===== config.mk =====
export PLATFORM = ihp-sg13g2
export DESIGN_NAME = cola_solicitudes
export DESIGN_NICKNAME = d
export VERILOG_FILES = /design/src/rtl/cola_solicitudes_pkg.sv /design/src/rtl/cola_solicitudes_antirrebote.sv /design/src/rtl/cola_solicitudes.sv
export SDC_FILE = /design/constraint.sdc
export NUM_CORES = 1
export LEC_CHECK = 0
export ABC_AREA = 1
export BUFFER_PORTS_ARGS = -buffer_cell sg13g2_buf_1
export CORE_ASPECT_RATIO = 0.7
export CORE_MARGIN = 24
export CORE_UTILIZATION = 61
export DETAILED_ROUTE_END_ITERATION = 8
export MAX_ROUTING_LAYER = Metal4
export PLACE_DENSITY = 0.92
export SYNTH_ARGS = -nofsm -noshare
export SYNTH_HDL_FRONTEND = slang
export SYNTH_SLANG_ARGS = --single-unit

===== constraint.sdc =====
create_clock -name clk -period 1.9 [get_ports clk]
set_input_delay 0.285 -clock clk [delete_from_list [all_inputs] [get_ports clk]]
set_output_delay 0.285 -clock clk [all_outputs]
set_load 0.01 [all_outputs]

===== src/rtl/cola_solicitudes_pkg.sv =====
// Shared definitions for the elevator call queue: floor codes, destino layout,
// SCAN direction codes and FSM state encodings.
package cola_solicitudes_pkg;

   localparam logic [1:0] PISO_MENOS_UNO = 2'b00;
   localparam logic [1:0] PISO_UNO       = 2'b01;
   localparam logic [1:0] PISO_DOS       = 2'b10;
   localparam logic [1:0] PISO_TRES      = 2'b11;

   localparam int NADA_BIT   = 2;
   localparam int NUM_PISOS  = 4;
   localparam int TIMER_W    = 28;

   typedef enum logic [1:0] {
      DIR_NINGUNA = 2'b00,
      DIR_SUBE    = 2'b01,
      DIR_BAJA    = 2'b10
   } dir_t;

   typedef enum logic [1:0] {
      ESPERA    = 2'b00,
      DESPACHO  = 2'b01,
      SIRVIENDO = 2'b10
   } estado_t;

endpackage


===== src/rtl/cola_solicitudes_antirrebote.sv =====
// One call button: two-flop synchroniser, stability debounce and a single-cycle
// pulse on each accepted rising level.
module cola_solicitudes_antirrebote
   import cola_solicitudes_pkg::*;
#(
   parameter int unsigned DEBOUNCE_CYCLES = 500000
) (
   input  logic clk,
   input  logic rst,
   input  logic boton_i,
   output logic pulso_o
);

   localparam int CNT_W = $clog2(DEBOUNCE_CYCLES + 1);

   logic             sync1_q, sync2_q;
   logic             estable_q, estable_d;
   logic             previo_q;
   logic [CNT_W-1:0] cnt_q, cnt_d;

   always_comb begin
      estable_d = estable_q;
      cnt_d     = '0;
      if (sync2_q != estable_q) begin
         // the level is accepted only after DEBOUNCE_CYCLES consecutive differing samples
         if (cnt_q == CNT_W'(DEBOUNCE_CYCLES - 1)) begin
            estable_d = sync2_q;
         end else begin
            cnt_d = cnt_q + 1'b1;
         end
      end
   end

   always_ff @(posedge clk) begin
      if (rst) begin
         sync1_q   <= 1'b0;
         sync2_q   <= 1'b0;
         estable_q <= 1'b0;
         previo_q  <= 1'b0;
         cnt_q     <= '0;
      end else begin
         sync1_q   <= boton_i;
         sync2_q   <= sync1_q;
         estable_q <= estable_d;
         previo_q  <= estable_q;
         cnt_q     <= cnt_d;
      end
   end

   assign pulso_o = estable_q & ~previo_q;

endmodule


===== src/rtl/cola_solicitudes.sv =====
// Elevator call queue: debounced buttons feed a pending bitmap, a SCAN selector
// picks the next floor and a small FSM issues it to the car controller.
//   state     | meaning
//   ESPERA    | nothing issued, destino = {1,piso}; dispatch when car idle and a call is selectable
//   DESPACHO  | target issued, waiting for ocupado to rise (timeout returns to ESPERA)
//   SIRVIENDO | car moving/serving; retire call when ocupado falls at the target floor
module cola_solicitudes
   import cola_solicitudes_pkg::*;
#(
   parameter int unsigned DEBOUNCE_CYCLES = 500000,
   parameter int unsigned ACK_TIMEOUT     = 200000000
) (
   input  logic                 clk,
   input  logic                 rst,
   input  logic [NUM_PISOS-1:0] boton_i,
   input  logic [1:0]           piso_i,
   input  logic                 ocupado_i,
   output logic [2:0]           destino_o,
   output logic [NUM_PISOS-1:0] pendientes_o,
   output logic                 despachando_o
);

   estado_t              estado_q, estado_d;
   dir_t                 dir_q, dir_d, dir_sel;
   logic [1:0]           objetivo_q, objetivo_d, sel;
   logic [TIMER_W-1:0]   timer_q, timer_d;
   logic [NUM_PISOS-1:0] pend_q, pend_d, pulsos, descarte, borrado;
   logic                 ocupado_q, baja_ocupado, retiro;
   logic                 hay_arriba, hay_abajo, hay_sel;
   logic [1:0]           obj_arriba, obj_abajo;

   for (genvar g = 0; g < NUM_PISOS; g++) begin : g_boton
      cola_solicitudes_antirrebote #(
         .DEBOUNCE_CYCLES(DEBOUNCE_CYCLES)
      ) u_antirrebote (
         .clk    (clk),
         .rst    (rst),
         .boton_i(boton_i[g]),
         .pulso_o(pulsos[g])
      );
   end

   assign baja_ocupado = ocupado_q & ~ocupado_i;

   // descending scan keeps the nearest floor above, ascending keeps the nearest below
   always_comb begin
      hay_arriba = 1'b0;
      obj_arriba = piso_i;
      hay_abajo  = 1'b0;
      obj_abajo  = piso_i;
      for (int i = NUM_PISOS - 1; i >= 0; i--) begin
         if ((3'(i) > {1'b0, piso_i}) && pend_q[i]) begin
            hay_arriba = 1'b1;
            obj_arriba = 2'(i);
         end
      end
      for (int i = 0; i < NUM_PISOS; i++) begin
         if ((3'(i) < {1'b0, piso_i}) && pend_q[i]) begin
            hay_abajo = 1'b1;
            obj_abajo = 2'(i);
         end
      end
   end

   always_comb begin
      hay_sel = 1'b0;
      sel     = piso_i;
      dir_sel = dir_q;
      if (dir_q == DIR_BAJA) begin
         if (hay_abajo) begin
            hay_sel = 1'b1;
            sel     = obj_abajo;
         end else if (hay_arriba) begin
            hay_sel = 1'b1;
            sel     = obj_arriba;
            dir_sel = DIR_SUBE;
         end
      end else begin
         if (hay_arriba) begin
            hay_sel = 1'b1;
            sel     = obj_arriba;
            dir_sel = DIR_SUBE;
         end else if (hay_abajo) begin
            hay_sel = 1'b1;
            sel     = obj_abajo;
            dir_sel = DIR_BAJA;
         end
      end
   end

   always_comb begin
      estado_d   = estado_q;
      objetivo_d = objetivo_q;
      dir_d      = dir_q;
      timer_d    = timer_q;
      retiro     = 1'b0;
      case (estado_q)
         ESPERA: begin
            timer_d = '0;
            if (!ocupado_i && hay_sel) begin
               objetivo_d = sel;
               dir_d      = dir_sel;
               estado_d   = DESPACHO;
            end
         end
         DESPACHO: begin
            if (ocupado_i) begin
               estado_d = SIRVIENDO;
               timer_d  = '0;
            end else if (timer_q >= TIMER_W'(ACK_TIMEOUT - 1)) begin
               estado_d = ESPERA;
               timer_d  = '0;
            end else if (timer_q != '1) begin
               timer_d = timer_q + 1'b1;
            end
         end
         SIRVIENDO: begin
            if (baja_ocupado) begin
               estado_d = ESPERA;
               retiro   = (piso_i == objetivo_q);
            end
         end
         default: estado_d = ESPERA;
      endcase
   end

   // a press at the floor where the idle car already stands is meaningless
   assign descarte = (estado_q == ESPERA && !ocupado_i) ? (4'b0001 << piso_i) : 4'b0000;
   assign borrado  = retiro ? (4'b0001 << objetivo_q) : 4'b0000;
   assign pend_d   = (pend_q | (pulsos & ~descarte)) & ~borrado;

   always_ff @(posedge clk) begin
      if (rst) begin
         estado_q   <= ESPERA;
         dir_q      <= DIR_SUBE;
         objetivo_q <= PISO_MENOS_UNO;
         timer_q    <= '0;
         pend_q     <= '0;
         ocupado_q  <= 1'b0;
      end else begin
         estado_q   <= estado_d;
         dir_q      <= dir_d;
         objetivo_q <= objetivo_d;
         timer_q    <= timer_d;
         pend_q     <= pend_d;
         ocupado_q  <= ocupado_i;
      end
   end

   always_comb begin
      destino_o           = {1'b0, objetivo_q};
      destino_o[NADA_BIT] = 1'b0;
      if (estado_q == ESPERA) begin
         destino_o           = {1'b0, piso_i};
         destino_o[NADA_BIT] = 1'b1;
      end
   end

   assign pendientes_o  = pend_q;
   assign despachando_o = (estado_q != ESPERA);

endmodule

==> results of run 1 <==
==> cell type report <==
cell class | count | share of cell area
clock buffers | 49 | 0.107
clock inverters | 3 | 0.00116
inverters | 104 | 0.0402
multi-input cells | 468 | 0.301
flip-flops and latches | 131 | 0.456
tie cells | 131 | 0.0676
repair buffers | 50 | 0.0272
==> worst max-delay path, cell delays in order (launching register included) <==
cell,delay (ns)
dfrbpq_1,0.22
nand3_1,0.09
buf_4,0.10
nor3_2,0.17
nand4_1,0.26
nor3_2,0.19
nand4_1,0.25
nor3_2,0.27
buf_1,0.13
xnor2_1,0.09
nor2_1,0.04
==> power breakdown <==
group,switching (uW),total [uW],internal (uW)
combinational,64.5,80.1,15.6
sequential,3.54,3750,3750
clock,1020,3520,2500
==> cell usage in the layout (no fill, tap or decap) <==
cell,Yosys,layout
and2_1,6,6
buf_4,0,2
nand3_1,23,23
nand4_1,15,15
buf_8,0,33
nand2_1,61,59
nor4_1,9,9
buf_16,0,16
o21ai_1,30,30
xnor2_1,14,14
inv_1,104,107
tiehi,1,131
nor2b_2,7,7
and4_1,1,1
dfrbpq_1,131,131
or4_1,1,1
nor2b_1,24,24
buf_1,18,45
a21o_1,3,3
a221oi_1,4,4
nor3_2,10,10
nor2_1,125,125
nand3b_1,6,6
nand2_2,5,7
and3_1,3,3
nand2b_1,9,9
nor3_1,71,71
a22oi_1,3,3
nor2_2,1,1
a21oi_1,35,35
nand2b_2,1,1
xor2_1,1,1
buf_2,0,3
==> sequential cells by signal, summed over array words and instances (netlist names) <==
signal and flops:
g_boton.u_antirrebote.sync2_q 4, g_boton.u_antirrebote.sync1_q 4, g_boton.u_antirrebote.estable_q 4, pendientes_o 4
ocupado_q 1, g_boton.u_antirrebote.previo_q 4, dir_q 2, timer_q 28
g_boton.u_antirrebote.cnt_q 76, objetivo_q 2, estado_q 2
==> per-stage QoR <==
stage	hold WS (ns)	setup TNS, ns
6_report	0.0639	-0.0490
5_1_grt	0.0346	-0.614
4_1_cts	0.0505	0
3_5_place_dp	0.250	0
3_3_place_gp	0.248	0
2_1_floorplan	0.246	0
==> per-layer routing <==
layer,part of all wire,wire [microns]
Metal2,0.54,10300
Metal3,0.40,7550
Metal4,0.066,1260
Metal5,0,0
==> kinds of logic after synthesis <==
logic type	share of synthesized area
AND/OR/NAND/NOR	0.290
flip-flops	0.565
buffers and inverters	0.0614
AO/OA/AOI/OAI	0.0633
XOR/XNOR	0.0192
other	0.000639
==> what timing repair did <==
item / 4_1_cts / 5_1_grt
hold buffers: 0 / 0
setup endpoints to repair: 0 / 33
setup buffers: 0 / 16
endpoints found under the hold margin: 0 / 0
resized for setup: 0 / 5
==> worst paths after layout <==
kind / from / to / slack, ns
max: g_boton[2].u_antirrebote.cnt_q[0] / g_boton[2].u_antirrebote.cnt_q[15] / -0.02
max reg2reg: g_boton[2].u_antirrebote.cnt_q[0] / g_boton[2].u_antirrebote.cnt_q[15] / -0.02
min: boton_i[0] / g_boton[0].u_antirrebote.sync1_q / 0.06
min reg2reg: g_boton[2].u_antirrebote.sync1_q / g_boton[2].u_antirrebote.sync2_q / 0.26
==> impl_metrics.env, run 1 <==
export IMPL_crit_fanout=7
export IMPL_dr_pass1_iters=5
export IMPL_port_buffers=16
export IMPL_drv_slew=0
export IMPL_wl_per_cell_microns=20.4
export IMPL_area_growth_syn_to_layout_pct=24.0
export IMPL_fmax_mhz=520
export IMPL_nFillCells=653
export IMPL_fin_crit_ns=1.92
export IMPL_yosysTopAreaCell="dfrbpq_1"
export IMPL_wirelength_microns=19100
export IMPL_layout_cells_non_filler=936
export IMPL_ys_top_cells_by_count="dfrbpq_1 (131), nor2_1 (125), inv_1 (104)"
export IMPL_cts_tree="done"
export IMPL_hpwl_microns=12300
export IMPL_violations="max-fanout violations, negative setup slack"
export IMPL_postSynthCellCount=722
export IMPL_busiest_layer="Metal2"
export IMPL_startpoint_type="flop"
export IMPL_yosysTopAreaCellShare=0.565
export IMPL_grt_start_max_net_pins=17
export IMPL_cts_root_buffer="buf_8"
export IMPL_drv_fanout=1
export IMPL_ys_warn_count=1
export IMPL_power_density_nw_per_um2=522
export IMPL_arrival_ns=2.16
export IMPL_fin_ws_ns=-0.0231
export IMPL_dieArea_sq_um=34200
export IMPL_worstMarginPinSlew_ns=0.303
export IMPL_power_uw=7350
export IMPL_vias=5366
export IMPL_clock_path_buffers=3
export IMPL_grt_pass1_wl_microns=30400
export IMPL_seq_area_sq_um=6420
export IMPL_place_area_sq_um=12400
export IMPL_antenna_found_initial=0
export IMPL_die_h_microns=162
export IMPL_num_nets_final=944
export IMPL_finClkSkew_ns=0.0115
export IMPL_synth_seq_area_share=0.565
export IMPL_netlist_area_sq_um=11400
export IMPL_synth_cell_types=29
export IMPL_core_area_sq_um=17800
export IMPL_gr_usage_metal3=0.106
export IMPL_grt_overflow_total=0
export IMPL_cap_violations=0
export IMPL_required_ns=2.14
export IMPL_track_usage=0.103
export IMPL_place_inst=868
export IMPL_tap_cells=0
export IMPL_start_util=0.636
export IMPL_htreeDepth=5
export IMPL_path_clk_slew_ns=0.03
export IMPL_multi_input_area_sq_um=4240
export IMPL_drive_gt1_frac=0.0855
export IMPL_slew_headroom=0.879
export IMPL_cts_sinks=131
export IMPL_place_gp_congestion=0.584
export IMPL_clk_latency_ns=0.37
export IMPL_die_x_microns=211
export IMPL_end_kind="flop"
export IMPL_synth_area_top_cells="dfrbpq_1 (57%), nor2_1 (8.0%), nor3_1 (5.7%), inv_1 (5.0%), nand2_1 (3.9%)"
export IMPL_fin_crit_sh=1.01
export IMPL_status="finished, violations left"
export IMPL_rows=29
export IMPL_hold_class="primary input to flop"
export IMPL_path_class="flop to flop"
export IMPL_vias_per_cell=5.73
export IMPL_dp_slack_ns=0.156
export IMPL_grt_pass1_vias=5094
export IMPL_cts_made_buffers=49
export IMPL_grt_util_metal2=0.201
export IMPL_ios=17
export IMPL_diodes=0
export IMPL_r2r_cells=10
export IMPL_whs_path_depth=2
export IMPL_p_leak_uw=0.334
export IMPL_hold_viol=0
export IMPL_finish_utilization=0.789
export IMPL_fin_area_sq_um=14100
export IMPL_use_metal4=0.00259
export IMPL_ys_ff_latch=131
export IMPL_yosys_most_used_dff="dfrbpq_1"
export IMPL_yosysMostFrequentCell="dfrbpq_1"
export IMPL_ant_nets=0
export IMPL_drt_initial_drc_count=450
export IMPL_syn_avg_cell_area_sq_um=15.7
export IMPL_drc=0
export IMPL_ir_drop_v=0.0184
export IMPL_finalSetupViolations=3
Note: power is estimated with default switching activity, not from simulation.
==> inputs of run 2 (changes only) <==
--- a/config.mk
+++ b/config.mk
@@ -6,8 +6,7 @@
 export NUM_CORES = 1
 export LEC_CHECK = 0
 export ABC_AREA = 1
-export BUFFER_PORTS_ARGS = -buffer_cell sg13g2_buf_1
-export CORE_ASPECT_RATIO = 0.7
+export BUFFER_PORTS_ARGS = -buffer_cell sg13g2_buf_2
 export CORE_MARGIN = 24
 export CORE_UTILIZATION = 61
 export DETAILED_ROUTE_END_ITERATION = 8
==> run 2 against run 1 <==
Against the previous run: the run ends with max-fanout violations unresolved; sequential share of layout area grew 1.9 points; hold slack gained 0.0021 ns; global-route usage is 0.65 points lower; sequential power about the same; fmax rose by 8.0%.
==> impl_metrics.env, run 2 (synthesis results as in run 1) <==
export IMPL_vias=5066
export IMPL_drv_slew=0
export IMPL_fin_ws_ns=0.119
export IMPL_dp_slack_ns=0.115
export IMPL_largest_reg_flops=76
export IMPL_wl_metal2_microns=9880
export IMPL_arrival_ns=2.07
export IMPL_top_register="g_boton.u_antirrebote.cnt_q"
export IMPL_drc=0
export IMPL_finalSetupViolations=0
export IMPL_cts_tree="done"
export IMPL_fin_area_sq_um=13500
export IMPL_drv_fanout=1
export IMPL_whs_ns=0.0660
export IMPL_power_density_nw_per_um2=434
export IMPL_ir_drop_v=0.0199
export IMPL_place_gp_congestion=0.574
export IMPL_hpwl_microns=11700
export IMPL_layout_top_registers="g_boton.u_antirrebote.cnt_q x76, timer_q x28"
export IMPL_grt_pass1_wl_microns=28300
export IMPL_whs_path_depth=3
export IMPL_dr_wl_metal3_microns=6360
export IMPL_tap_cells=0
export IMPL_finClkSkew_ns=0.0104
export IMPL_worstMarginPinSlew_ns=0.366
export IMPL_path_clk_slew_ns=0.04
export IMPL_wirelength_microns=16900
export IMPL_crit_fanout=7
export IMPL_mostFrequentLayoutCells="dfrbpq_1 (131), tiehi (131), nor2_1 (125)"
export IMPL_ant_nets=0
export IMPL_slew_headroom=0.854
export IMPL_start_util=0.629
export IMPL_required_ns=2.19
export IMPL_area_growth_syn_to_layout_pct=19.0
export IMPL_startpoint_type="flop"
export IMPL_die_h_microns=184
export IMPL_r2r_start="g_boton[2].u_antirrebote.cnt_q[0]"
export IMPL_ios=17
export IMPL_vias_per_cell=5.39
export IMPL_drt_initial_drc_count=255
export IMPL_htreeDepth=5
export IMPL_dr_wl_metal4_microns=614
export IMPL_dieArea_sq_um=34000
export IMPL_grt_pass1_vias=4947
export IMPL_startpoint="g_boton[2].u_antirrebote.cnt_q[0]"
export IMPL_cts_made_buffers=49
export IMPL_worstHoldStart="ocupado_i"
export IMPL_port_buffers=16
export IMPL_fin_crit_ns=1.78
export IMPL_fmax_mhz=562
export IMPL_num_nets_final=948
export IMPL_dr_pass1_iters=5
export IMPL_layout_cells_non_filler=940
export IMPL_r2r_cells=8
export IMPL_grt_overflow_total=0
export IMPL_fin_crit_sh=0.937
export IMPL_clock_path_buffers=3
export IMPL_cap_violations=0
export IMPL_path_class="flop to flop"
export IMPL_hold_class="primary input to flop"
export IMPL_wl_per_cell_microns=17.9
export IMPL_drive_gt1_frac=0.0957
export IMPL_diodes=0
export IMPL_place_area_sq_um=12500
export IMPL_end_kind="flop"
export IMPL_rows=35
export IMPL_die_x_microns=184
export IMPL_antenna_found_initial=0
export IMPL_core_area_sq_um=18000
export IMPL_cts_root_buffer="buf_4"
export IMPL_clk_latency_ns=0.43
export IMPL_place_inst=872
export IMPL_track_usage=0.0969
export IMPL_violations="max-fanout violations"
export IMPL_p_leak_uw=0.356
export IMPL_hold_viol=0
export IMPL_status="finished, violations left"
export IMPL_grt_start_max_net_pins=17
export IMPL_cts_sinks=131
## run 2: cell count changes in the layout (fill, tap and decap cells not counted), sizes merged
cell         change
buf              -1
dlygate4sd3      +5
## run 2: worst max-delay path, stage by stage, from the launching register on
cell and delay, ns:
dfrbpq_1 0.21, nand3_1 0.17, nor3_2 0.16, nand4_1 0.22, nor3_2 0.17, nand4_1 0.23, nor3_2 0.26, nand4_1 0.15
a21oi_1 0.10
## run 2: metal layers
metal,global-route usage,share of wire
Metal2,0.195,0.59
Metal5,-,0
Metal3,0.0952,0.38
Metal4,0.000665,0.036
## run 2: power breakdown
part | switching, uW | total, uW | internal (uW)
Sequential | 3.47 | 3740 | 3730
Combinational | 64.7 | 88.4 | 23.7
Clock | 786 | 2040 | 1250
## run 2: stage by stage
step / TNS, ns / util / power, uW
after floorplan: 0 / - / 3830
after global placement: 0 / 0.691 / 3850
after detailed placement: 0 / 0.691 / 3850
after CTS: 0 / 0.743 / 5870
after global routing: -0.0278 / 0.749 / 6030
final: 0 / 0.749 / 5870
## run 2: path summary, 6_finish.rpt
kind	to	slack [ns]
min reg2reg	g_boton[3].u_antirrebote.sync2_q	0.27
min	ocupado_q	0.07
max reg2reg	g_boton[2].u_antirrebote.cnt_q[18]	0.12
max	g_boton[2].u_antirrebote.cnt_q[18]	0.12
## run 2: timing repair
item | in CTS | in global routing
resized for setup | 0 | 1
hold endpoints to repair | 4 | 1
hold buffers | 4 | 1
setup buffers | 0 | 11
endpoints found under the setup margin | 0 | 15
## run 2: cell type report
cell class / instances / area [sq um]
inverters: 104 / 566
multi-input cells: 468 / 4230
clock buffers: 49 / 856
flip-flops and latches: 131 / 6420
fillers: 749 / 4530
clock inverters: 3 / 16.3
tie cells: 131 / 951
repair buffers: 54 / 468
